Note: the PDK is modified. The flow below ran on ASAP7 with modified .lib files, in which the cells' delays, pin capacitances and power were randomly rescaled. The results are therefore not those of the original ASAP7. The other PDK files (.lef, .gds, wire RC) are unchanged.

`src/rtl/lsu_pkg.sv`:
```
// Shared types for the load/store unit: FSM state encoding, funct3 access codes,
// and the funct3 legality check used at request accept.
package lsu_pkg;

  typedef enum logic [1:0] {
    IDLE = 2'd0,
    REQ  = 2'd1,
    WAIT = 2'd2,
    RESP = 2'd3
  } lsu_state_e;

  localparam logic [2:0] F3_B  = 3'd0;
  localparam logic [2:0] F3_H  = 3'd1;
  localparam logic [2:0] F3_W  = 3'd2;
  localparam logic [2:0] F3_BU = 3'd4;
  localparam logic [2:0] F3_HU = 3'd5;

  // Stores only have signed-size encodings; loads additionally accept BU/HU.
  function automatic logic f3_illegal(input logic is_store, input logic [2:0] f3);
    logic bad;
    if (is_store) bad = (f3 != F3_B) && (f3 != F3_H) && (f3 != F3_W);
    else          bad = (f3 != F3_B) && (f3 != F3_H) && (f3 != F3_W) &&
                        (f3 != F3_BU) && (f3 != F3_HU);
    return bad;
  endfunction

endpackage

```
`src/rtl/lsu_lane_align.sv`:
```
// Byte-lane steering for one access: byte enables, replicated store data,
// right-aligned and extended load data, and the size/offset misalignment flag.
module lsu_lane_align
  import lsu_pkg::*;
(
  input  logic [2:0]  funct3,
  input  logic [1:0]  ea_lo,
  input  logic [31:0] op1,
  input  logic [31:0] mem_rdata,
  output logic [3:0]  be,
  output logic [31:0] wdata,
  output logic [31:0] load_data,
  output logic        misalign
);

  logic [31:0] shifted;

  always_comb begin
    be        = '0;
    wdata     = '0;
    misalign  = 1'b0;
    load_data = '0;
    shifted   = mem_rdata >> {ea_lo, 3'b000};
    case (funct3)
      F3_B, F3_BU: begin
        be    = 4'b0001 << ea_lo;
        wdata = {4{op1[7:0]}};
      end
      F3_H, F3_HU: begin
        be       = 4'b0011 << ea_lo;
        wdata    = {2{op1[15:0]}};
        misalign = ea_lo[0];
      end
      F3_W: begin
        be       = 4'b1111;
        wdata    = op1;
        misalign = |ea_lo;
      end
      default: ;
    endcase
    case (funct3)
      F3_B:    load_data = {{24{shifted[7]}}, shifted[7:0]};
      F3_H:    load_data = {{16{shifted[15]}}, shifted[15:0]};
      F3_W:    load_data = shifted;
      F3_BU:   load_data = {24'd0, shifted[7:0]};
      F3_HU:   load_data = {16'd0, shifted[15:0]};
      default: load_data = '0;
    endcase
  end

endmodule

```
`src/rtl/lsu_controller.sv`:
```
// Single-outstanding load/store sequencer between execute and a req/gnt/rvalid memory port.
// Optional REQ/WAIT bus timeout is compiled in with LSU_TIMEOUT_EN.
//
//   state | meaning
//   IDLE  | ready for a request; latches operands and effective address
//   REQ   | mem_req held with stable address/controls until mem_gnt
//   WAIT  | granted; waiting for mem_rvalid (read data or write ack)
//   RESP  | resp_valid held with stable data/flags until resp_ready
module lsu_controller
   import lsu_pkg::*;
#(
   parameter int unsigned TIMEOUT_CYCLES = 255
)
(
   input  logic        clk,
   input  logic        rst_n,
   input  logic        req_valid,
   output logic        req_ready,
   input  logic        req_is_store,
   input  logic [2:0]  funct3,
   input  logic [11:0] imm,
   input  logic [31:0] op0,
   input  logic [31:0] op1,
   input  logic [4:0]  rd_in,
   output logic        resp_valid,
   input  logic        resp_ready,
   output logic [31:0] resp_rdata,
   output logic [4:0]  resp_rd,
   output logic        resp_err_align,
   output logic        resp_err_bus,
   output logic        mem_req,
   output logic        mem_we,
   output logic [31:0] mem_addr,
   output logic [3:0]  mem_be,
   output logic [31:0] mem_wdata,
   input  logic        mem_gnt,
   input  logic        mem_rvalid,
   input  logic [31:0] mem_rdata,
   input  logic        mem_err
);

   lsu_state_e  state, state_d;
   logic [31:0] ea_new, ea_q, op1_q, rdata_q;
   logic [2:0]  f3_q, la_f3;
   logic [1:0]  la_ea;
   logic [4:0]  rd_q;
   logic        is_store_q, err_align_q, err_bus_q;
   logic        accept, req_bad, tmo_hit;
   logic [3:0]  la_be;
   logic [31:0] la_wdata, la_load;
   logic        la_misalign;

   assign ea_new = op0 + {{20{imm[11]}}, imm};
   assign accept = (state == IDLE) && req_valid;

   // In IDLE the aligner judges the incoming request; afterwards it serves the latched one.
   assign la_f3 = (state == IDLE) ? funct3 : f3_q;
   assign la_ea = (state == IDLE) ? ea_new[1:0] : ea_q[1:0];

   lsu_lane_align u_align (
      .funct3    (la_f3),
      .ea_lo     (la_ea),
      .op1       (op1_q),
      .mem_rdata (mem_rdata),
      .be        (la_be),
      .wdata     (la_wdata),
      .load_data (la_load),
      .misalign  (la_misalign)
   );

   assign req_bad = f3_illegal(req_is_store, funct3) | la_misalign;

`ifdef LSU_TIMEOUT_EN
   localparam int unsigned CNT_W =
      ($clog2(TIMEOUT_CYCLES + 1) > 8) ? $clog2(TIMEOUT_CYCLES + 1) : 8;
   localparam logic [CNT_W-1:0] TMO_LOAD = CNT_W'(TIMEOUT_CYCLES - 1);
   logic [CNT_W-1:0] tmo_cnt;

   // Down-counter loaded at accept; terminal count after TIMEOUT_CYCLES cycles in REQ/WAIT.
   always_ff @(posedge clk or negedge rst_n) begin
      if (!rst_n)                                                  tmo_cnt <= '0;
      else if (accept)                                             tmo_cnt <= TMO_LOAD;
      else if ((state == REQ || state == WAIT) && tmo_cnt != '0)   tmo_cnt <= tmo_cnt - 1'b1;
   end

   assign tmo_hit = (state == REQ || state == WAIT) && (tmo_cnt == '0);
`else
   assign tmo_hit = 1'b0;
`endif

   always_ff @(posedge clk or negedge rst_n) begin
      if (!rst_n) state <= IDLE;
      else        state <= state_d;
   end

   always_comb begin
      state_d    = state;
      req_ready  = 1'b0;
      mem_req    = 1'b0;
      resp_valid = 1'b0;
      case (state)
         IDLE: begin
            req_ready = 1'b1;
            if (req_valid) state_d = req_bad ? RESP : REQ;
         end
         REQ: begin
            mem_req = 1'b1;
            if (tmo_hit)      state_d = RESP;
            else if (mem_gnt) state_d = WAIT;
         end
         WAIT: begin
            if (mem_rvalid || tmo_hit) state_d = RESP;
         end
         RESP: begin
            resp_valid = 1'b1;
            if (resp_ready) state_d = IDLE;
         end
         default: state_d = IDLE;
      endcase
   end

   always_ff @(posedge clk or negedge rst_n) begin
      if (!rst_n) begin
         is_store_q  <= 1'b0;
         f3_q        <= '0;
         ea_q        <= '0;
         op1_q       <= '0;
         rd_q        <= '0;
         rdata_q     <= '0;
         err_align_q <= 1'b0;
         err_bus_q   <= 1'b0;
      end else begin
         case (state)
            IDLE: if (req_valid) begin
               is_store_q  <= req_is_store;
               f3_q        <= funct3;
               ea_q        <= ea_new;
               op1_q       <= op1;
               rd_q        <= rd_in;
               rdata_q     <= '0;
               err_align_q <= req_bad;
               err_bus_q   <= 1'b0;
            end
            REQ: if (tmo_hit) err_bus_q <= 1'b1;
            WAIT: begin
               if (mem_rvalid) begin
                  err_bus_q <= mem_err;
                  rdata_q   <= (is_store_q || mem_err) ? '0 : la_load;
               end else if (tmo_hit) begin
                  err_bus_q <= 1'b1;
               end
            end
            default: ;
         endcase
      end
   end

   assign mem_we    = mem_req & is_store_q;
   assign mem_addr  = mem_req ? {ea_q[31:2], 2'b00} : '0;
   assign mem_be    = mem_req ? la_be : '0;
   assign mem_wdata = mem_req ? la_wdata : '0;

   assign resp_rdata     = rdata_q;
   assign resp_rd        = rd_q;
   assign resp_err_align = err_align_q;
   assign resp_err_bus   = err_bus_q;

endmodule
```
`config.mk`:
```
export PLATFORM = asap7
export DESIGN_NAME = lsu_controller
export DESIGN_NICKNAME = d
export VERILOG_FILES = /design/src/rtl/lsu_pkg.sv /design/src/rtl/lsu_lane_align.sv /design/src/rtl/lsu_controller.sv
export SDC_FILE = /design/constraint.sdc
export NUM_CORES = 1
export LEC_CHECK = 0
export BC_NLDM_LIB_FILES = /design/modified/asap7sc7p5t_AO_RVT_FF_nldm_211120.lib /design/modified/asap7sc7p5t_INVBUF_RVT_FF_nldm_220122.lib /design/modified/asap7sc7p5t_OA_RVT_FF_nldm_211120.lib /design/modified/asap7sc7p5t_SIMPLE_RVT_FF_nldm_211120.lib /design/modified/asap7sc7p5t_SEQ_RVT_FF_nldm_220123.lib
export BUFFER_PORTS_ARGS = -buffer_cell BUFx3_ASAP7_75t_R
export CORE_ASPECT_RATIO = 1.4
export CORE_MARGIN = 0.5
export CORE_UTILIZATION = 60
export CORNER = BC
export CTS_CLUSTER_DIAMETER = 8
export DETAILED_ROUTE_END_ITERATION = 8
export PLACE_DENSITY = 0.95
export SLEW_MARGIN = 10
export SYNTH_ARGS = -nofsm -noshare
export SYNTH_HDL_FRONTEND = slang
export SYNTH_SLANG_ARGS = --single-unit
```
`constraint.sdc`:
```
# times in ps, capacitances in fF
create_clock -name clk -period 420 [get_ports clk]
set_input_delay 84 -clock clk [delete_from_list [all_inputs] [get_ports clk]]
set_output_delay 84 -clock clk [all_outputs]
set_load 2 [all_outputs]
```
`asap7_excerpts/config.mk`:
```
# From asap7/config.mk (excerpt)
# The design's config.mk overrides what is set with ?=.
export DONT_USE_CELLS          = *x1p*_ASAP7* *xp*_ASAP7*
export DONT_USE_CELLS          += SDF* ICG*
export MIN_ROUTING_LAYER       ?= M2
export MIN_CLK_ROUTING_LAYER   ?= M4
export MAX_ROUTING_LAYER       ?= M7
```
`asap7_excerpts/tech.lef`:
```
# From asap7/lef/asap7_tech_1x_201209.lef (excerpt)
LAYER M2
  TYPE ROUTING ;
  DIRECTION HORIZONTAL ;
  WIDTH 0.018 ;
  PITCH 0.045 0.036 ;
END M2
LAYER M3
  TYPE ROUTING ;
  DIRECTION VERTICAL ;
  PITCH 0.036 ;
  WIDTH 0.018 ;
END M3
LAYER M4
  TYPE ROUTING ;
  DIRECTION HORIZONTAL ;
  PITCH 0.048 ;
  WIDTH 0.024 ;
END M4
LAYER M5
  TYPE ROUTING ;
  DIRECTION VERTICAL ;
  PITCH 0.048 ;
  WIDTH 0.024 ;
END M5
LAYER M6
  TYPE ROUTING ;
  DIRECTION HORIZONTAL ;
  PITCH 0.064 ;
  WIDTH 0.032 ;
END M6
LAYER M7
  TYPE ROUTING ;
  DIRECTION VERTICAL ;
  PITCH 0.064 ;
  WIDTH 0.032 ;
  TYPE ROUTING ;
  DIRECTION VERTICAL ;
END M7
# From asap7/lef/asap7sc7p5t_28_R_1x_220121a.lef (excerpt)
SITE asap7sc7p5t
  CLASS CORE ;
  SIZE 0.054 BY 0.270 ;
END asap7sc7p5t
```
`asap7_excerpts/setRC.tcl`:
```
# From asap7/setRC.tcl (excerpt)
# Resistance in kohm and capacitance in fF, per um of wire. Final timing uses extracted values instead.
set_layer_rc -layer M2 -resistance 4.62311E-02 -capacitance 1.84542E-01
set_layer_rc -layer M3 -resistance 3.63251E-02 -capacitance 1.53955E-01
set_layer_rc -layer M4 -resistance 2.03083E-02 -capacitance 1.89434E-01
set_layer_rc -layer M5 -resistance 1.93005E-02 -capacitance 1.71593E-01
set_layer_rc -layer M6 -resistance 1.18619E-02 -capacitance 1.76146E-01
set_layer_rc -layer M7 -resistance 1.25311E-02 -capacitance 1.47030E-01
set_wire_rc -signal -resistance 3.23151E-02 -capacitance 1.73323E-01
set_wire_rc -clock -resistance 5.13971E-02 -capacitance 1.44549E-01
```
`asap7_excerpts/modified/cells.lib`:
```
/* Modified .lib (not the original ASAP7 values) */
/* An excerpt, not the whole library; the values are the modified ones that the flow read. Cells:
   for some kinds of gate, the type with the most instances after synthesis (run 1). Some cells of
   the worst setup path after synthesis (run 1) are included. Delay tables are given for some arcs
   of that path, cut to the rows and columns near its slews and loads. Where several tables fit an
   arc's edges, the slowest sets its delay; tables that set no delay on this path are left out.
   Further tables are examples, with their first few index points only. Units and nominal
   conditions, the same in each file, are given once. Everything else is left out. */
/* /design/modified/asap7sc7p5t_AO_RVT_FF_nldm_211120.lib (modified) */
library (asap7sc7p5t_AO_RVT_FF_nldm_211120) {
  delay_model : table_lookup;
  capacitive_load_unit (1,ff);
  leakage_power_unit : "1pW";
  time_unit : "1ps";
  voltage_unit : "1V";
  nom_voltage : 0.77;
  lu_table_template (delay_template_7x7_x1) {
    variable_1 : input_net_transition;
    variable_2 : total_output_net_capacitance;
  }
  power_lut_template (power_template_7x7_x1) {
    variable_1 : input_transition_time;
    variable_2 : total_output_net_capacitance;
  }
  cell (AO21x1_ASAP7_75t_R) {
    area : 0.08748;
    leakage_power () {
      value : 97.598;
    }
    pin (Y) {
      direction : output;
      function : "(A1 * A2) + (B)";
      internal_power () {
        related_pin : "B";
        when : "(!A1 * !A2)";
        rise_power (power_template_7x7_x1) {
          index_1 ("5, 10");
          index_2 ("0.72, 1.44, 2.88");
          values ( \
            "0.160686, 0.168246, 0.174801", \
            "0.152971, 0.159191, 0.165977" \
          );
        }
      }
    }
    pin (A1) {
      direction : input;
      capacitance : 0.595208;
      rise_capacitance : 0.595208;
      fall_capacitance : 0.587133;
    }
    pin (A2) {
      direction : input;
      capacitance : 0.608806;
      rise_capacitance : 0.608806;
      fall_capacitance : 0.608641;
    }
    pin (B) {
      direction : input;
      capacitance : 0.609084;
      rise_capacitance : 0.601745;
      fall_capacitance : 0.609084;
    }
  }
  cell (AOI21x1_ASAP7_75t_R) {
    area : 0.11664;
    pin (Y) {
      direction : output;
      function : "(!A1 * !B) + (!A2 * !B)";
      timing () {
        related_pin : "B";
        timing_sense : negative_unate;
        timing_type : combinational;
        when : "(A1 * !A2)";
        cell_fall (delay_template_7x7_x1) {
          index_1 ("10, 20, 40");
          index_2 ("0.36, 0.72, 1.44, 2.88");
          values ( \
            "3.11212, 3.63364, 4.54835, 6.04257", \
            "3.88078, 4.57912, 5.76436, 7.65302", \
            "4.90946, 5.80597, 7.3682, 9.89542" \
          );
        }
      }
    }
    pin (A1) {
      direction : input;
      capacitance : 1.1902;
      rise_capacitance : 1.17435;
      fall_capacitance : 1.1902;
    }
    pin (A2) {
      direction : input;
      capacitance : 1.04618;
      rise_capacitance : 1.04529;
      fall_capacitance : 1.04618;
    }
    pin (B) {
      direction : input;
      capacitance : 1.19196;
      rise_capacitance : 1.19196;
      fall_capacitance : 1.18956;
    }
  }
}
/* /design/modified/asap7sc7p5t_INVBUF_RVT_FF_nldm_220122.lib (modified) */
library (asap7sc7p5t_INVBUF_RVT_FF_nldm_211120) {
  lu_table_template (delay_template_7x7_x1) {
    variable_1 : input_net_transition;
    variable_2 : total_output_net_capacitance;
  }
  cell (BUFx2_ASAP7_75t_R) {
    area : 0.0729;
    leakage_power () {
      value : 175.697;
    }
    pin (Y) {
      direction : output;
      function : "A";
      timing () {
        related_pin : "A";
        timing_sense : positive_unate;
        timing_type : combinational;
        cell_fall (delay_template_7x7_x1) {
          index_1 ("5, 10, 20, 40");
          index_2 ("1.44, 2.88, 5.76, 11.52");
          values ( \
            "9.77842, 11.392, 14.1773, 19.245", \
            "10.9741, 12.5889, 15.3528, 20.419", \
            "13.2558, 14.877, 17.6429, 22.6782", \
            "16.7266, 18.4422, 21.3024, 26.4039" \
          );
        }
      }
    }
    pin (A) {
      direction : input;
      capacitance : 0.450093;
      rise_capacitance : 0.450093;
      fall_capacitance : 0.449831;
    }
  }
  cell (INVx1_ASAP7_75t_R) {
    area : 0.04374;
    leakage_power () {
      value : 48.5981;
    }
    pin (Y) {
      direction : output;
      function : "!A";
      timing () {
        related_pin : "A";
        timing_sense : negative_unate;
        timing_type : combinational;
        cell_rise (delay_template_7x7_x1) {
          index_1 ("5, 10");
          index_2 ("0.72, 1.44, 2.88");
          values ( \
            "3.65512, 5.04493, 7.76641", \
            "4.69528, 6.22841, 8.93762" \
          );
        }
      }
    }
    pin (A) {
      direction : input;
      capacitance : 0.656367;
      rise_capacitance : 0.656331;
      fall_capacitance : 0.656367;
    }
  }
}
/* /design/modified/asap7sc7p5t_OA_RVT_FF_nldm_211120.lib (modified) */
library (asap7sc7p5t_OA_RVT_FF_nldm_211120) {
  lu_table_template (delay_template_7x7_x1) {
    variable_1 : input_net_transition;
    variable_2 : total_output_net_capacitance;
  }
  cell (OA211x2_ASAP7_75t_R) {
    area : 0.11664;
    pin (Y) {
      direction : output;
      function : "(A1 * B * C) + (A2 * B * C)";
      timing () {
        related_pin : "B";
        timing_sense : positive_unate;
        timing_type : combinational;
        when : "(A1 * A2 * C)";
        cell_fall (delay_template_7x7_x1) {
          index_1 ("5, 10, 20, 40");
          index_2 ("1.44, 2.88");
          values ( \
            "24.2924, 27.0273", \
            "25.7968, 28.5286", \
            "28.7681, 31.5038", \
            "35.3802, 38.0852" \
          );
        }
      }
    }
    pin (A1) {
      direction : input;
      capacitance : 0.524931;
      rise_capacitance : 0.52054;
      fall_capacitance : 0.524931;
    }
    pin (A2) {
      direction : input;
      capacitance : 0.553306;
      rise_capacitance : 0.552965;
      fall_capacitance : 0.553306;
    }
    pin (B) {
      direction : input;
      capacitance : 0.423906;
      rise_capacitance : 0.423906;
      fall_capacitance : 0.417382;
    }
    pin (C) {
      direction : input;
      capacitance : 0.433843;
      rise_capacitance : 0.433843;
      fall_capacitance : 0.425968;
    }
  }
  cell (OA21x2_ASAP7_75t_R) {
    area : 0.10206;
    leakage_power () {
      value : 196.532;
    }
    pin (Y) {
      direction : output;
      function : "(A1 * B) + (A2 * B)";
      timing () {
        related_pin : "A2";
        timing_sense : positive_unate;
        timing_type : combinational;
        cell_fall (delay_template_7x7_x1) {
          index_1 ("5, 10, 20");
          index_2 ("1.44, 2.88, 5.76");
          values ( \
            "16.0463, 18.407, 22.3244", \
            "17.3735, 19.6858, 23.5997", \
            "20.2234, 22.5469, 26.4519" \
          );
        }
      }
    }
    pin (A1) {
      direction : input;
      capacitance : 0.599806;
      rise_capacitance : 0.591816;
      fall_capacitance : 0.599806;
    }
    pin (A2) {
      direction : input;
      capacitance : 0.629035;
      rise_capacitance : 0.629035;
      fall_capacitance : 0.628968;
    }
    pin (B) {
      direction : input;
      capacitance : 0.617231;
      rise_capacitance : 0.617231;
      fall_capacitance : 0.610374;
    }
  }
}
/* /design/modified/asap7sc7p5t_SIMPLE_RVT_FF_nldm_211120.lib (modified) */
library (asap7sc7p5t_SIMPLE_RVT_FF_nldm_250407) {
  lu_table_template (delay_template_7x7) {
    variable_1 : input_net_transition;
    variable_2 : total_output_net_capacitance;
  }
  power_lut_template (power_template_7x7) {
    variable_1 : input_transition_time;
    variable_2 : total_output_net_capacitance;
  }
  cell (AND2x2_ASAP7_75t_R) {
    area : 0.08748;
    cell_leakage_power : 181.865;
    leakage_power () {
      value : 181.865;
    }
    pin (Y) {
      direction : output;
      function : "(A * B)";
      timing () {
        related_pin : "A";
        timing_sense : positive_unate;
        timing_type : combinational;
        cell_rise (delay_template_7x7) {
          index_1 ("5, 10");
          index_2 ("1.44, 2.88");
          values ( \
            "11.288, 13.2209", \
            "12.0415, 13.9725" \
          );
        }
      }
    }
    pin (A) {
      direction : input;
      capacitance : 0.554216;
      rise_capacitance : 0.554216;
      fall_capacitance : 0.543151;
    }
    pin (B) {
      direction : input;
      capacitance : 0.565471;
      rise_capacitance : 0.564616;
      fall_capacitance : 0.565471;
    }
  }
  cell (AND3x1_ASAP7_75t_R) {
    area : 0.08748;
    pin (Y) {
      direction : output;
      function : "(A * B * C)";
      timing () {
        related_pin : "C";
        timing_sense : positive_unate;
        timing_type : combinational;
        cell_rise (delay_template_7x7) {
          index_1 ("10, 20, 40");
          index_2 ("1.44, 2.88");
          values ( \
            "15.7113, 19.1414", \
            "16.6409, 20.0802", \
            "18.0269, 21.5247" \
          );
        }
      }
    }
    pin (A) {
      direction : input;
      capacitance : 0.640256;
      rise_capacitance : 0.639374;
      fall_capacitance : 0.640256;
    }
    pin (B) {
      direction : input;
      capacitance : 0.600198;
      rise_capacitance : 0.600198;
      fall_capacitance : 0.58925;
    }
    pin (C) {
      direction : input;
      capacitance : 0.632509;
      rise_capacitance : 0.632509;
      fall_capacitance : 0.620808;
    }
  }
  cell (FAx1_ASAP7_75t_R) {
    area : 0.20412;
    pin (CON) {
      direction : output;
      function : "(!A * !B) + (!A * !CI) + (!B * !CI)";
    }
    pin (SN) {
      direction : output;
      function : "(A * B * !CI) + (A * !B * CI) + (!A * B * CI) + (!A * !B * !CI)";
      timing () {
        related_pin : "CON";
        timing_sense : negative_unate;
        timing_type : combinational_rise;
        when : "(!A * !B * CI)";
        cell_rise (delay_template_7x7) {
          index_1 ("10, 20, 40, 80");
          index_2 ("0.72, 1.44");
          values ( \
            "9.28173, 11.9608", \
            "11.9243, 15.0195", \
            "15.4859, 19.58", \
            "20.3042, 25.7007" \
          );
        }
      }
    }
    pin (A) {
      direction : input;
      capacitance : 2.30891;
      rise_capacitance : 2.30891;
      fall_capacitance : 2.30678;
    }
    pin (B) {
      direction : input;
      capacitance : 2.53344;
      rise_capacitance : 2.52974;
      fall_capacitance : 2.53344;
    }
    pin (CI) {
      direction : input;
      capacitance : 1.86596;
      rise_capacitance : 1.86342;
      fall_capacitance : 1.86596;
    }
  }
  cell (MAJx2_ASAP7_75t_R) {
    area : 0.13122;
    cell_leakage_power : 263.442;
    leakage_power () {
      value : 263.442;
    }
    pin (Y) {
      direction : output;
      function : "(A * B) + (A * C) + (B * C)";
    }
    pin (A) {
      direction : input;
      capacitance : 0.745901;
      rise_capacitance : 0.745901;
      fall_capacitance : 0.745555;
    }
    pin (B) {
      direction : input;
      capacitance : 1.41329;
      rise_capacitance : 1.4008;
      fall_capacitance : 1.41329;
    }
    pin (C) {
      direction : input;
      capacitance : 1.21708;
      rise_capacitance : 1.2142;
      fall_capacitance : 1.21708;
    }
  }
  cell (NAND2x1_ASAP7_75t_R) {
    area : 0.08748;
    cell_leakage_power : 133.632;
    leakage_power () {
      value : 133.632;
    }
    pin (Y) {
      direction : output;
      function : "(!A) + (!B)";
      timing () {
        related_pin : "A";
        timing_sense : negative_unate;
        timing_type : combinational;
        cell_rise (delay_template_7x7) {
          index_1 ("5, 10");
          index_2 ("0.72, 1.44, 2.88");
          values ( \
            "5.11826, 6.43975, 9.00854", \
            "6.20003, 7.52941, 10.1157" \
          );
        }
      }
    }
    pin (A) {
      direction : input;
      capacitance : 1.1653;
      rise_capacitance : 1.1653;
      fall_capacitance : 1.12893;
    }
    pin (B) {
      direction : input;
      capacitance : 1.16699;
      rise_capacitance : 1.16526;
      fall_capacitance : 1.16699;
    }
  }
  cell (NOR2x1_ASAP7_75t_R) {
    area : 0.08748;
    cell_leakage_power : 99.0855;
    leakage_power () {
      value : 99.0855;
    }
    pin (Y) {
      direction : output;
      function : "(!A * !B)";
      timing () {
        related_pin : "A";
        timing_sense : negative_unate;
        timing_type : combinational;
        cell_rise (delay_template_7x7) {
          index_1 ("5, 10, 20");
          index_2 ("0.72, 1.44");
          values ( \
            "6.58985, 8.42458", \
            "7.77353, 9.66682", \
            "9.29849, 11.5558" \
          );
        }
      }
      internal_power () {
        related_pin : "B";
        rise_power (power_template_7x7) {
          index_1 ("5, 10");
          index_2 ("0.72, 1.44");
          values ( \
            "0.641055, 0.65587", \
            "0.624583, 0.636869" \
          );
        }
      }
    }
    pin (A) {
      direction : input;
      capacitance : 0.893341;
      rise_capacitance : 0.863255;
      fall_capacitance : 0.893341;
    }
    pin (B) {
      direction : input;
      capacitance : 0.905436;
      rise_capacitance : 0.905436;
      fall_capacitance : 0.903829;
    }
  }
  cell (OR2x2_ASAP7_75t_R) {
    area : 0.08748;
    cell_leakage_power : 122.819;
    leakage_power () {
      value : 122.819;
    }
    pin (Y) {
      direction : output;
      function : "(A) + (B)";
      timing () {
        related_pin : "A";
        timing_sense : positive_unate;
        timing_type : combinational;
        cell_rise (delay_template_7x7) {
          index_1 ("5, 10, 20");
          index_2 ("1.44, 2.88, 5.76");
          values ( \
            "8.57022, 9.9834, 12.4747", \
            "9.50664, 10.9162, 13.412", \
            "11.2715, 12.681, 15.1703" \
          );
        }
      }
    }
    pin (A) {
      direction : input;
      capacitance : 0.505225;
      rise_capacitance : 0.49413;
      fall_capacitance : 0.505225;
    }
    pin (B) {
      direction : input;
      capacitance : 0.503397;
      rise_capacitance : 0.503397;
      fall_capacitance : 0.502894;
    }
  }
  cell (TIEHIx1_ASAP7_75t_R) {
    area : 0.04374;
    cell_leakage_power : 1.20214;
    leakage_power () {
      value : 1.20214;
    }
    pin (H) {
      direction : output;
      function : "1";
    }
  }
  cell (XOR2x2_ASAP7_75t_R) {
    area : 0.16038;
    cell_leakage_power : 223.962;
    leakage_power () {
      value : 223.962;
    }
    pin (Y) {
      direction : output;
      function : "(A * !B) + (!A * B)";
      timing () {
        related_pin : "A";
        timing_sense : non_unate;
        timing_type : combinational;
        cell_rise (delay_template_7x7) {
          index_1 ("5, 10");
          index_2 ("1.44, 2.88, 5.76");
          values ( \
            "22.7668, 25.3148, 29.6522", \
            "24.2129, 26.765, 31.1016" \
          );
        }
      }
    }
    pin (A) {
      direction : input;
      capacitance : 1.01574;
      rise_capacitance : 0.937093;
      fall_capacitance : 1.01574;
    }
    pin (B) {
      direction : input;
      capacitance : 1.10337;
      rise_capacitance : 1.10337;
      fall_capacitance : 1.0967;
    }
  }
}
/* /design/modified/asap7sc7p5t_SEQ_RVT_FF_nldm_220123.lib (modified) */
library (asap7sc7p5t_SEQ_RVT_FF_nldm_220123) {
  lu_table_template (delay_template_7x7) {
    variable_1 : input_net_transition;
    variable_2 : total_output_net_capacitance;
  }
  power_lut_template (passive_power_template_7x1) {
    variable_1 : input_transition_time;
  }
  cell (DFFASRHQNx1_ASAP7_75t_R) {
    area : 0.37908;
    leakage_power () {
      value : 398.502;
    }
    pin (QN) {
      direction : output;
      function : "IQN";
      timing () {
        related_pin : "CLK";
        timing_sense : non_unate;
        timing_type : rising_edge;
        cell_rise (delay_template_7x7) {
          index_1 ("5, 10, 20");
          index_2 ("0.72, 1.44, 2.88");
          values ( \
            "19.9497, 21.8569, 25.0049", \
            "20.7679, 22.6805, 25.83", \
            "22.2301, 24.143, 27.2922" \
          );
        }
      }
    }
    pin (CLK) {
      direction : input;
      capacitance : 0.543404;
      rise_capacitance : 0.543404;
      fall_capacitance : 0.543195;
      internal_power () {
        when : "(!D * !RESETN * !SETN * !QN)";
        rise_power (passive_power_template_7x1) {
          index_1 ("5, 10");
          values ( \
            "0.38133, 0.375812" \
          );
        }
      }
    }
    pin (D) {
      direction : input;
      capacitance : 0.673303;
      rise_capacitance : 0.673303;
      fall_capacitance : 0.670152;
    }
    pin (RESETN) {
      direction : input;
      capacitance : 0.867142;
      rise_capacitance : 0.867142;
      fall_capacitance : 0.864327;
    }
    pin (SETN) {
      direction : input;
      capacitance : 1.25762;
      rise_capacitance : 1.25508;
      fall_capacitance : 1.25762;
    }
    ff (IQN,IQNN) {
      clear : "!SETN";
      clocked_on : "CLK";
      next_state : "!D";
      preset : "!RESETN";
    }
  }
}
```
(results with the modified .lib)
# == Yosys cells after proc, flatten, opt, wreduce, memory -nomap -nowiden ==
# Cells that the tools add are included.
# word_totals
register_bits,109
latch_bits,0
mem_bits_rw,0
romBits,0
input_bits,124
out_inout_bits,111
elab_cells,71
memories,0
# op_classes
addsub,1
mul,0
div_mod_pow,0
order_cmp,0
n_eq_ne,15
n_shift,3
muxes,26
n_bitwise,2
reduce_logical,15
# ops
op,count
$mux 32,5
$pmux 32 s5,1
$pmux 32 s3,1
$pmux 32 s2,1
$add 32x32->32,1
$shr 32x5->32,1
$mux 2,6
$pmux 4 s3,1
$ne 2x2->1 const B,4
$pmux 2 s4,1
$eq 3x3->1 const B,2
$mux 1,6
$ne 3x3->1 const B,2
$reduce_or 2->1,3
$eq 2x2->1 const B,2
$logic_and 1x1->1,4
$mux 4,1
$pmux 1 s2,2
$reduce_and 4->1,1
$shl 1x2->4 const A,1
$shl 2x2->4 const A,1
$eq 3x1->1 const B,1
$eq 3x2->1 const B,1
$logic_not 3->1,1
12 further kinds,12

# == Longest topological paths before layout ==
# Gate-level depths: netlist (run 1).
# logic_depth
word_depth,10
depth_mapped,11
ltp_nobuf,9

# == Hierarchy ==
# A second synthesis (run 1) with hierarchy kept.
# unflattened
cells_unflattened,1075
area_unflattened_um2,132.576
# modules_own_cells
module,n_inst,cells_per_inst,area_per_inst_um2,seq_area_each_um2
lsu_controller,1,840,110.852,41.320
lsu_lane_align,1,235,21.724,0.000

# == Worst setup path after synthesis (run 1) ==
# Ideal clock, no wire load.
# synth_path
path_type,input to output
start,in imm[0]
end,out mem_be[3]
arrival_ps,220.5
t_required_ps,336.0
path_slack_ps,115.5
stages,8
n_path_buf,2
path_cell_list,AND2x2 > FAx1 > AND3x1 > AOI21x1 > BUFx2 > BUFx2 > OA211x2 > OA21x2
# synth_via
elab_chain_len,5
word_cells_on_any_way,6
cone_classes,add/sub (1); shift (2); mux (3)
# synth_rtl
item,line,text
start: declaration,lsu_controller.sv:21,"input logic [11:0] imm,"
$add 32x32->32 *,lsu_controller.sv:53,"assign ea_new = op0 + {{20{imm[11]}}, imm};"
$mux 2 *,lsu_controller.sv:58,assign la_ea = (state == IDLE) ? ea_new[1:0] : ea_q[1:0];
$shl 2x2->4 / $shl 1x2->4 (equally long branches),"lsu_lane_align.sv:30, lsu_lane_align.sv:26",
$pmux 4 s3 *,lsu_lane_align.sv:24,case (funct3)
$mux 4 *,lsu_controller.sv:160,assign mem_be = mem_req ? la_be : '0;
end: declaration,lsu_controller.sv:34,"output logic [3:0] mem_be,"
# Every way passes the cells marked *; elsewhere a longest branch is shown, timed or not.

# == Worst setup path after layout (run 1) ==
# layout_path
start,in imm[0]
end,out mem_be[2]
# The elaborated chain is that of the path after synthesis.

# == Use of the excerpt's cells after synthesis (run 1) ==
# synth_cells_by_type
cell_type,count,area_um2
AO21x1,132,11.547
DFFASRHQNx1,109,41.320
NOR2x1,99,8.661
BUFx2,78,5.686
INVx1,69,3.018
AND2x2,64,5.599
NAND2x1,49,4.287
AND3x1,45,3.937
OA21x2,40,4.082
XOR2x2,25,4.010
OA211x2,21,2.449
OR2x2,20,1.750
AOI21x1,19,2.216
MAJx2,5,0.656
FAx1,1,0.204
TIEHIx1,1,0.044
other types (27),215,28.883
total,992,128.348

# == Worst setup path after synthesis (run 1), arc by arc ==
# Ideal clock, no wire load.
# synth_launch
path_type,input to output
port_arrival_ps,84.0
# synth_arcs
cell_type,arc,edge_in_out,in_slew_ps,fanout,load_fF,cell_delay_ps
AND2x2,A->Y,rise->rise,0.0,1,1.86,11.1
FAx1,CI->CON,rise->fall,7.4,2,1.75,14.9
FAx1,CON->SN,fall->rise,24.5,2,1.19,14.9
AND3x1,C->Y,rise->rise,30.5,2,1.79,18.2
AOI21x1,B->Y,rise->fall,12.0,2,1.07,4.3
BUFx2,A->Y,fall->fall,6.5,10,6.13,14.9
BUFx2,A->Y,fall->fall,13.3,10,5.17,15.5
OA211x2,B->Y,fall->fall,11.6,1,0.63,24.7
OA21x2,A2->Y,fall->fall,8.7,1,2.00,17.9
# synth_path_end
arrival_ps,220.5
t_required_ps,336.0
path_slack_ps,115.5

(results with the modified .lib)
==> results.json, run 1 <==
{
  "status": "completed",
  "min-delay-start": "ea_q[0]",
  "drtIter0Drc": 236,
  "peakVddDrop_uv": 8470,
  "hold_viol_final": 0,
  "syn_to_final_growth_pct": 20.6,
  "async_flop_share_pct": 100,
  "fin_nets": 1396,
  "diodes": 0,
  "grt_max_degree": 72,
  "worst-r2r-cell-count": 7,
  "synth_ff_type": "DFFASRHQNx1",
  "clock_tree.root_cell": "BUFx4",
  "gr-usage-m2_pct": 30.0,
  "tightest_slew_ps": 150,
  "timing.final.crit_share_pct": 79.8,
  "crit_path_end_kind": "output pin",
  "worst_r2r_startpoint": "state[1]",
  "min_period_ps": 335,
  "pre_cts_slack_ps": 86.8,
  "die_h_um": 18.3,
  "clock_path_buffers": 2,
  "drive_gt1_share_pct": 37.3,
  "ys_types": 43,
  "cts_tree": "done",
  "synth_area_leader_cell": "DFFASRHQNx1",
  "synth_xor_area_share_pct": 6.12,
  "core_area_sq_um": 209,
  "vias_per_cell": 7.59,
  "synth_top_area_share_pct": 32.2,
  "postCtsSetupRepairBufs": 0,
  "p_leak_nw": 153,
  "synth_comb_area_leader": "compound AO/OA/AOI/OAI gates",
  "clock_skew_ps": 3.31,
  "critPathRequiredTime_ps": 336,
  "totalPowerFinal_w": 0.00316,
  "fill_cells": 1092,
  "fmax_mhz": 2980,
  "ctsResizeCount": 0,
  "portBuffers": 232,
  "grtUsageTotal_pct": 14.9,
  "hold_ws_ps": 22.3,
  "path_max_fanout": 18,
  "utilization_pct": 73.9,
  "dp_hpwl_um": 2410,
  "clk_latency_ps": 36,
  "synth-simple-area-share_pct": 25.5,
  "initial_core_util_pct": 61.3,
  "cp-start-kind": "primary input",
  "hold_path_depth": 1,
  "setup_viol": 0,
  "critPathArrivalTime_ps": 251,
  "drc": 0,
  "syn_area_sq_um": 128,
  "place_congestion": 0.573,
  "die_x_um": 13.4,
  "use_m4_pct": 2.83,
  "crit_type": "primary input to output pin",
  "cts.sinks": 109,
  "drv_slew": 0,
  "setup_tns_ps": 0,
  "worst_slack_ps": 84.8,
  "yosysWarnings": 1,
  "hold_path_class": "flop to flop",
  "rsz0062_at_grt": "no",
  "rows": 63,
  "netlist_instances": 992,
  "synth.top_cells.by_area": "DFFASRHQNx1 (32%), AO21x1 (9.0%), NOR2x1 (6.7%), BUFx2 (4.4%), AND2x2 (4.4%)",
  "wl_per_cell_um": 2.16,
  "cts.clk_slew.worst_paths_ps": 18,
  "power_density_mw_per_mm2": 20400,
  "ys_ff_latch": 109,
  "ctsHoldBuffers": 0,
  "overflow": 0,
  "synth.most_common_cell": "AO21x1",
  "vias": 10600,
  "gr-usage-m3_pct": 33.6,
  "cts_max_level": 3,
  "synth_common_cells": "AO21x1 (132), DFFASRHQNx1 (109), NOR2x1 (99)",
  "ios": 235,
  "synth-compound-area-share_pct": 28.4,
  "worstSetupStartpoint": "imm[0]",
  "numCtsBuffers": 9,
  "grt_pass1_wl_um": 4760,
  "die_area_sq_um": 245,
  "busiest_layer": "M3",
  "ys_seq_area_share_pct": 32.2,
  "drt.antenna.violating_nets": 0,
  "cap_viol_max_count": 0,
  "avgSynthCellArea_sq_um": 0.129,
  "synthAdderAreaFrac_pct": 0.670,
  "grt_pass1_vias": 9887,
  "routed_wl_um": 3030,
  "firstDrtPassIters": 5,
  "relSlewSlack_pct": 53.2
}
[sequential cells by signal, summed over array words and instances (netlist names)]
signal / flops
resp_err_align: 1
resp_rdata: 32
state: 2
resp_rd: 5
f3_q: 3
resp_err_bus: 1
op1_q: 32
is_store_q: 1
ea_q: 32
[critical path, cell delays in order]
cell	delay [ps]
BUFx3	8
AND2x2	12
FAx1	36
AND3x1	17
AO21x1	24
AND3x1	23
AO21x1	9
OA211x2	22
BUFx3	11
[stage by stage]
step	cells	area, sq um
floorplan	1101	133
global placement	1385	152
detailed placement	1386	152
CTS	1402	155
global route	1402	155
finish	1402	155
[metal layers]
metal,wire (um),vias up
M7,0,-
M6,0,0
M5,195,4
M4,350,201
M3,1650,897
M2,836,5616
M1,-,3929
[power by group]
group,leakage [nW],internal [W],switching [W]
sequential,25.8,0.000692,0.000138
combinational,123,0.00116,0.000793
clock,4.22,0.000235,0.000145
[cell families (layout without fill, tap and decap cells)]
family                   Yosys count  count (layout)
other                              2             111
XOR/XNOR                          49              49
AND/OR/NAND/NOR                  355             355
AO/OA/AOI/OAI                    321             321
adder cells (fa/ha/maj)            6               6
buffers and inverters            150             325
flip-flops                       109             109
[cells in the final DEF (no fill, tap or decap), types with 15 or more instances in the layout]
master	count
XOR2x2	25
OR3x1	20
NAND2x1	49
NOR2x1	99
XNOR2x2	24
AO22x1	23
OR2x2	20
TIEHIx1	109
OA211x2	21
AND3x1	44
AOI21x1	19
OR4x1	17
AND2x2	64
INVx1	69
AO221x1	21
BUFx3	237
OA21x2	40
AO21x1	132
DFFASRHQNx1	109
AND4x1	15
[worst paths after layout]
check / endpoint / slack, ps
setup / recovery: mem_be[2] / 85
hold / removal: ea_q[0] / 22
setup reg to reg: resp_rdata[31] / 181
hold reg to reg: ea_q[0] / 22
max in group asynchronous: resp_rd[4] / 292
min in group asynchronous: resp_rdata[21] / 58
[final cells by class]
class                           instances  area [sq um]  share of cell area, %
Clock buffer                           12          2.03                   1.31
Clock inverter                          4         0.642                  0.414
Inverter                               70          3.12                   2.02
Multi-Input combinational cell        731          78.0                   50.4
Sequential cell                       109          41.3                   26.7
Tap cell                              126          3.67                   2.37
Tie cell                              111          4.86                   3.14
Timing Repair Buffer                  239          21.2                   13.7
(Power assumes the default switching activity.)
==> run 2, diff against run 1 <==
- CORE_UTILIZATION: 60 -> 51
- PLACE_DENSITY: 0.95 -> 0.89
- clock period: 420 -> 290 ps (I/O delays scaled with it)
(results with the modified .lib)
==> results.json, run 2 (synthesis gave the netlist of run 1 again) <==
{
  "overflow": 0,
  "ctsResizeCount": 0,
  "relSlewSlack_pct": 63.4,
  "worst_r2r_startpoint": "state[1]",
  "die_h_um": 19.8,
  "cp.buffers_inverters": 2,
  "peakVddDrop_uv": 8130,
  "crit_path_end_kind": "output pin",
  "cp-start-kind": "flop",
  "vias_per_cell": 7.41,
  "postCtsSetupRepairBufs": 0,
  "critPathArrivalTime_ps": 221,
  "grt_max_degree": 61,
  "hold_path_class": "flop to flop",
  "ios": 235,
  "min_delay_worst_endpoint": "ea_q[0]",
  "place_congestion": 0.652,
  "r2r_end": "resp_rdata[16]",
  "die_x_um": 14.4,
  "crit_type": "flop to output pin",
  "cpMaxStageDelayCell": "DFFASRHQNx1",
  "rrSetupSlack_ps": 69,
  "hold_viol_final": 0,
  "clock_path_buffers": 2,
  "die_area_sq_um": 285,
  "rows": 69,
  "drtIter0Drc": 361,
  "drc": 0,
  "diodes": 0,
  "placed_cells": 1409,
  "portBuffers": 232,
  "status": "completed",
  "grt_pass1_wl_um": 4740,
  "layout_commonest_cell": "BUFx3",
  "ctsHoldBuffers": 0,
  "setup_tns_ps": 0,
  "setup_viol": 0,
  "core_area_sq_um": 248,
  "clk_latency_ps": 36,
  "grtUsageTotal_pct": 12.9,
  "stdcell_count": 1425,
  "firstDrtPassIters": 4,
  "initial_core_util_pct": 51.7,
  "min-delay-start": "ea_q[0]",
  "dp_hpwl_um": 2460,
  "tightest_slew_ps": 117,
  "worstPathCellList": "NAND2x2 > INVx5 > NOR2x1 > AO21x1 > NOR2x1 > AO21x1 > OA21x2 > NOR2x1 > BUFx3",
  "worst-r2r-cell-count": 8,
  "wl_per_cell_um": 2.17,
  "clock_tree.root_cell": "BUFx4",
  "vias": 10600,
  "cts_max_level": 3,
  "totalPowerFinal_w": 0.00452,
  "cap_viol_max_count": 0,
  "hold_path_depth": 1,
  "routed_wl_um": 3100,
  "crit_top_cell": "NOR2x1",
  "cts.clk_slew.worst_paths_ps": 18,
  "timing.final.crit_share_pct": 96.2,
  "syn_to_final_growth_pct": 21.2,
  "final_area_sq_um": 156,
  "numCtsBuffers": 9,
  "drive_gt1_share_pct": 37.8,
  "final_cell_mix": "BUFx3 (247), AO21x1 (132), DFFASRHQNx1 (109), TIEHIx1 (109), NOR2x1 (99)",
  "fmax_mhz": 3580,
  "crit_family": "compound AO/OA/AOI/OAI gates",
  "path_max_fanout": 14,
  "grt_pass1_vias": 9653,
  "fill_cells": 1333,
  "rsz0062_at_grt": "no",
  "drt.antenna.violating_nets": 0,
  "cts.sinks": 109,
  "min_period_ps": 279,
  "p_leak_nw": 154,
  "cpPeakStageDelay_ps": 42,
  "critPathRequiredTime_ps": 232,
  "postPlaceCellArea_sq_um": 153,
  "cts_tree": "done",
  "hold_ws_ps": 22.7,
  "clock_skew_ps": 2.53,
  "fin_nets": 1407,
  "drv_slew": 0,
  "power_density_mw_per_mm2": 29100
}
==> run 2: layout make-up <==
class | count | area (sq um) | area share (%)
Timing Repair Buffer | 250 | 22.0 | 14.2
Clock inverter | 4 | 0.598 | 0.384
Inverter | 70 | 3.12 | 2.01
Clock buffer | 12 | 1.59 | 1.02
Tie cell | 111 | 4.86 | 3.12
Multi-Input combinational cell | 731 | 78.0 | 50.1
Tap cell | 138 | 4.02 | 2.59
Sequential cell | 109 | 41.3 | 26.6
==> run 2: power by group <==
group	switching [W]	internal, W	total, W	leakage, nW
clock	0.000206	0.000255	0.000461	3.14
sequential	0.000199	0.00100	0.00120	25.8
combinational	0.00115	0.00171	0.00286	125
total	0.00155	0.00297	0.00452	154
==> run 2: through the flow <==
| step | setup WS [ps] | utilization, % |
|---|---|---|
| after floorplan | 37.5 | - |
| after global placement | 20.2 | 61.7 |
| after detailed placement | 18.1 | 61.7 |
| after CTS | 13.9 | 62.6 |
| after global routing | 2.34 | 62.6 |
| final | 11.0 | 62.6 |
==> run 2: per-layer routing <==
metal	routed length, um	global-route usage, %
M3	1670	29.2
M4	278	2.22
M7	0	0
M2	953	26.0
M5	193	5.02
M6	0	0
==> run 2: worst max path at each step <==
stage,from,to,cells after the start
finish,state[1],mem_wdata[11],9
global route,state[1],mem_wdata[23],9
CTS,state[1],mem_wdata[10],9
detailed placement,op0[0],mem_be[2],9
global placement,imm[0],mem_be[2],9
floorplan,imm[0],mem_be[3],8
==> run 3, diff against run 2 <==
- CORE_UTILIZATION: 51 -> 60
- PLACE_DENSITY: 0.89 -> 0.95
- clock period: 290 -> 350 ps (I/O delays scaled with it)
(results with the modified .lib)
==> results.json, run 3 (synthesis gave the netlist of run 1 again) <==
{
  "p_leak_nw": 152,
  "hold_path_class": "flop to flop",
  "crit_path_end_kind": "output pin",
  "core_area_sq_um": 209,
  "overflow": 0,
  "final_area_sq_um": 154,
  "postCtsSetupRepairBufs": 0,
  "critPathArrivalTime_ps": 227,
  "worstPathCellList": "BUFx3 > AND2x2 > FAx1 > AND3x1 > AOI21x1 > OA211x2 > OA21x2 > BUFx3",
  "worstSetupStartpoint": "imm[0]",
  "die_area_sq_um": 245,
  "grt_pass1_vias": 9924,
  "ios": 235,
  "crit_family": "compound AO/OA/AOI/OAI gates",
  "drtIter0Drc": 242,
  "r2r_end": "resp_rdata[21]",
  "place_congestion": 0.577,
  "cp.buffers_inverters": 2,
  "multiInputGateArea_sq_um": 78.0,
  "setup_tns_ps": 0,
  "drc": 0,
  "p_int_w": 0.00239,
  "dp_hpwl_um": 2360,
  "hold_viol_final": 0,
  "seqPwrFrac_pct": 27.1,
  "worst_r2r_startpoint": "state[1]",
  "pwr-share-clk_pct": 8.9,
  "crit_end": "mem_be[3]",
  "routed_wl_um": 2970,
  "power_density_mw_per_mm2": 23800,
  "cpMaxStageDelayCell": "FAx1",
  "peakVddDrop_uv": 10400,
  "drive_gt1_share_pct": 37.5,
  "firstDrtPassIters": 6,
  "postPlaceCellArea_sq_um": 152,
  "utilization_pct": 73.7,
  "crit_top_cell": "BUFx3",
  "ctsHoldBuffers": 0,
  "switching_share_pct": 34.9,
  "die_x_um": 13.4,
  "cpPeakStageDelay_ps": 37,
  "min_period_ps": 297,
  "final_cell_mix": "BUFx3 (241), AO21x1 (132), DFFASRHQNx1 (109), TIEHIx1 (109), NOR2x1 (99)",
  "status": "completed",
  "fill_cells": 1060,
  "cp_num_cells": 8,
  "grtUsageTotal_pct": 14.6,
  "vias_per_cell": 7.53,
  "relSlewSlack_pct": 42.2,
  "drt.antenna.violating_nets": 0,
  "wl_per_cell_um": 2.11,
  "layout_commonest_cell": "BUFx3",
  "clock_skew_ps": 2.34,
  "setup_viol": 0,
  "vias": 10600,
  "rrSetupSlack_ps": 121,
  "numCtsBuffers": 9,
  "p_sw_w": 0.00128,
  "tightest_slew_ps": 185,
  "diodes": 0,
  "die_h_um": 18.3,
  "cap_viol_max_count": 0,
  "cts.sinks": 109,
  "worst-r2r-cell-count": 9,
  "rsz0062_at_grt": "no",
  "timing.final.crit_share_pct": 84.9,
  "drv_slew": 0,
  "cts_max_level": 3,
  "grt_max_degree": 71,
  "initial_core_util_pct": 61.3,
  "seqCellArea_sq_um": 41.3,
  "cp-start-kind": "primary input",
  "fin_nets": 1400,
  "syn_to_final_growth_pct": 20.2,
  "clock_tree.root_cell": "BUFx4",
  "rows": 63,
  "fmax_mhz": 3360,
  "cts_tree": "done",
  "pwr-share-comb_pct": 64.0,
  "ctsResizeCount": 0,
  "path_max_fanout": 20,
  "crit_type": "primary input to output pin",
  "critPathRequiredTime_ps": 280,
  "portBuffers": 232,
  "clk_latency_ps": 36,
  "clock_path_buffers": 2,
  "grt_pass1_wl_um": 4660,
  "cts.clk_slew.worst_paths_ps": 17
}
## run 3: cell count changes in the layout (fill, tap and decap cells not counted)
cell,change
BUFx3,-6
INVx5,+2
BUFx5,-2
BUFx24,-1
BUFx6f,-1
BUFx12,+1
## run 3: final cells by class
cell class / instances / area share (%)
tap: 126 / 2.38
clock buffer: 10 / 0.747
clock inverter: 6 / 0.520
multi-input combinational: 731 / 50.5
tie: 111 / 3.15
inverter: 70 / 2.02
timing repair buffer: 243 / 13.9
sequential: 109 / 26.8
## run 3: per-stage QoR
| stage | instances | setup WS [ps] | hold slack [ps] | power, W |
|---|---|---|---|---|
| 2_1_floorplan | 1101 | 73.5 | 21.7 | 0.00275 |
| 3_3_place_gp | 1390 | 53.8 | 22.5 | 0.00332 |
| 3_5_place_dp | 1390 | 52.5 | 22.6 | 0.00334 |
| 4_1_cts | 1406 | 52.5 | 22.7 | 0.00366 |
| 5_1_grt | 1406 | 47.4 | 23.2 | 0.00376 |
| 6_report | 1406 | 52.7 | 22.7 | 0.00367 |
## run 3: power by group through the flow
stage / clock network (W) / registers, W / logic, W
after CTS: 0.000328 / 0.000994 / 0.00234
after global routing: 0.000342 / 0.00101 / 0.00242
after detailed placement: 0 / 0.00101 / 0.00234
after global placement: 0 / 0.00100 / 0.00231
final: 0.000327 / 0.000995 / 0.00235
after floorplan: 0 / 0.000972 / 0.00178
## run 3: worst reg2reg max path: cells and delay by family, from the launching register on
family | cells | stage delay [ps]
compound gates | 3 | 74
buf+inv | 2 | 27
flops | 1 | 42
simple gates | 4 | 83
## run 3: worst min-delay path by stage
stage	start	endpoint	depth (start not counted)
4_1_cts	ea_q[1]	ea_q[1]	1
3_5_place_dp	ea_q[1]	ea_q[1]	1
6_report	ea_q[1]	ea_q[1]	1
2_1_floorplan	ea_q[0]	ea_q[0]	1
5_1_grt	ea_q[1]	ea_q[1]	1
3_3_place_gp	ea_q[1]	ea_q[1]	1
## run 3: metal layers
layer | wire (um) | global-route usage [%] | vias up
M1 | - | - | 3937
M2 | 838 | 29.5 | 5615
M3 | 1610 | 32.8 | 864
M4 | 362 | 2.90 | 177
M5 | 156 | 5.47 | 0
M6 | 0 | 0 | 0
M7 | 0 | 0 | -
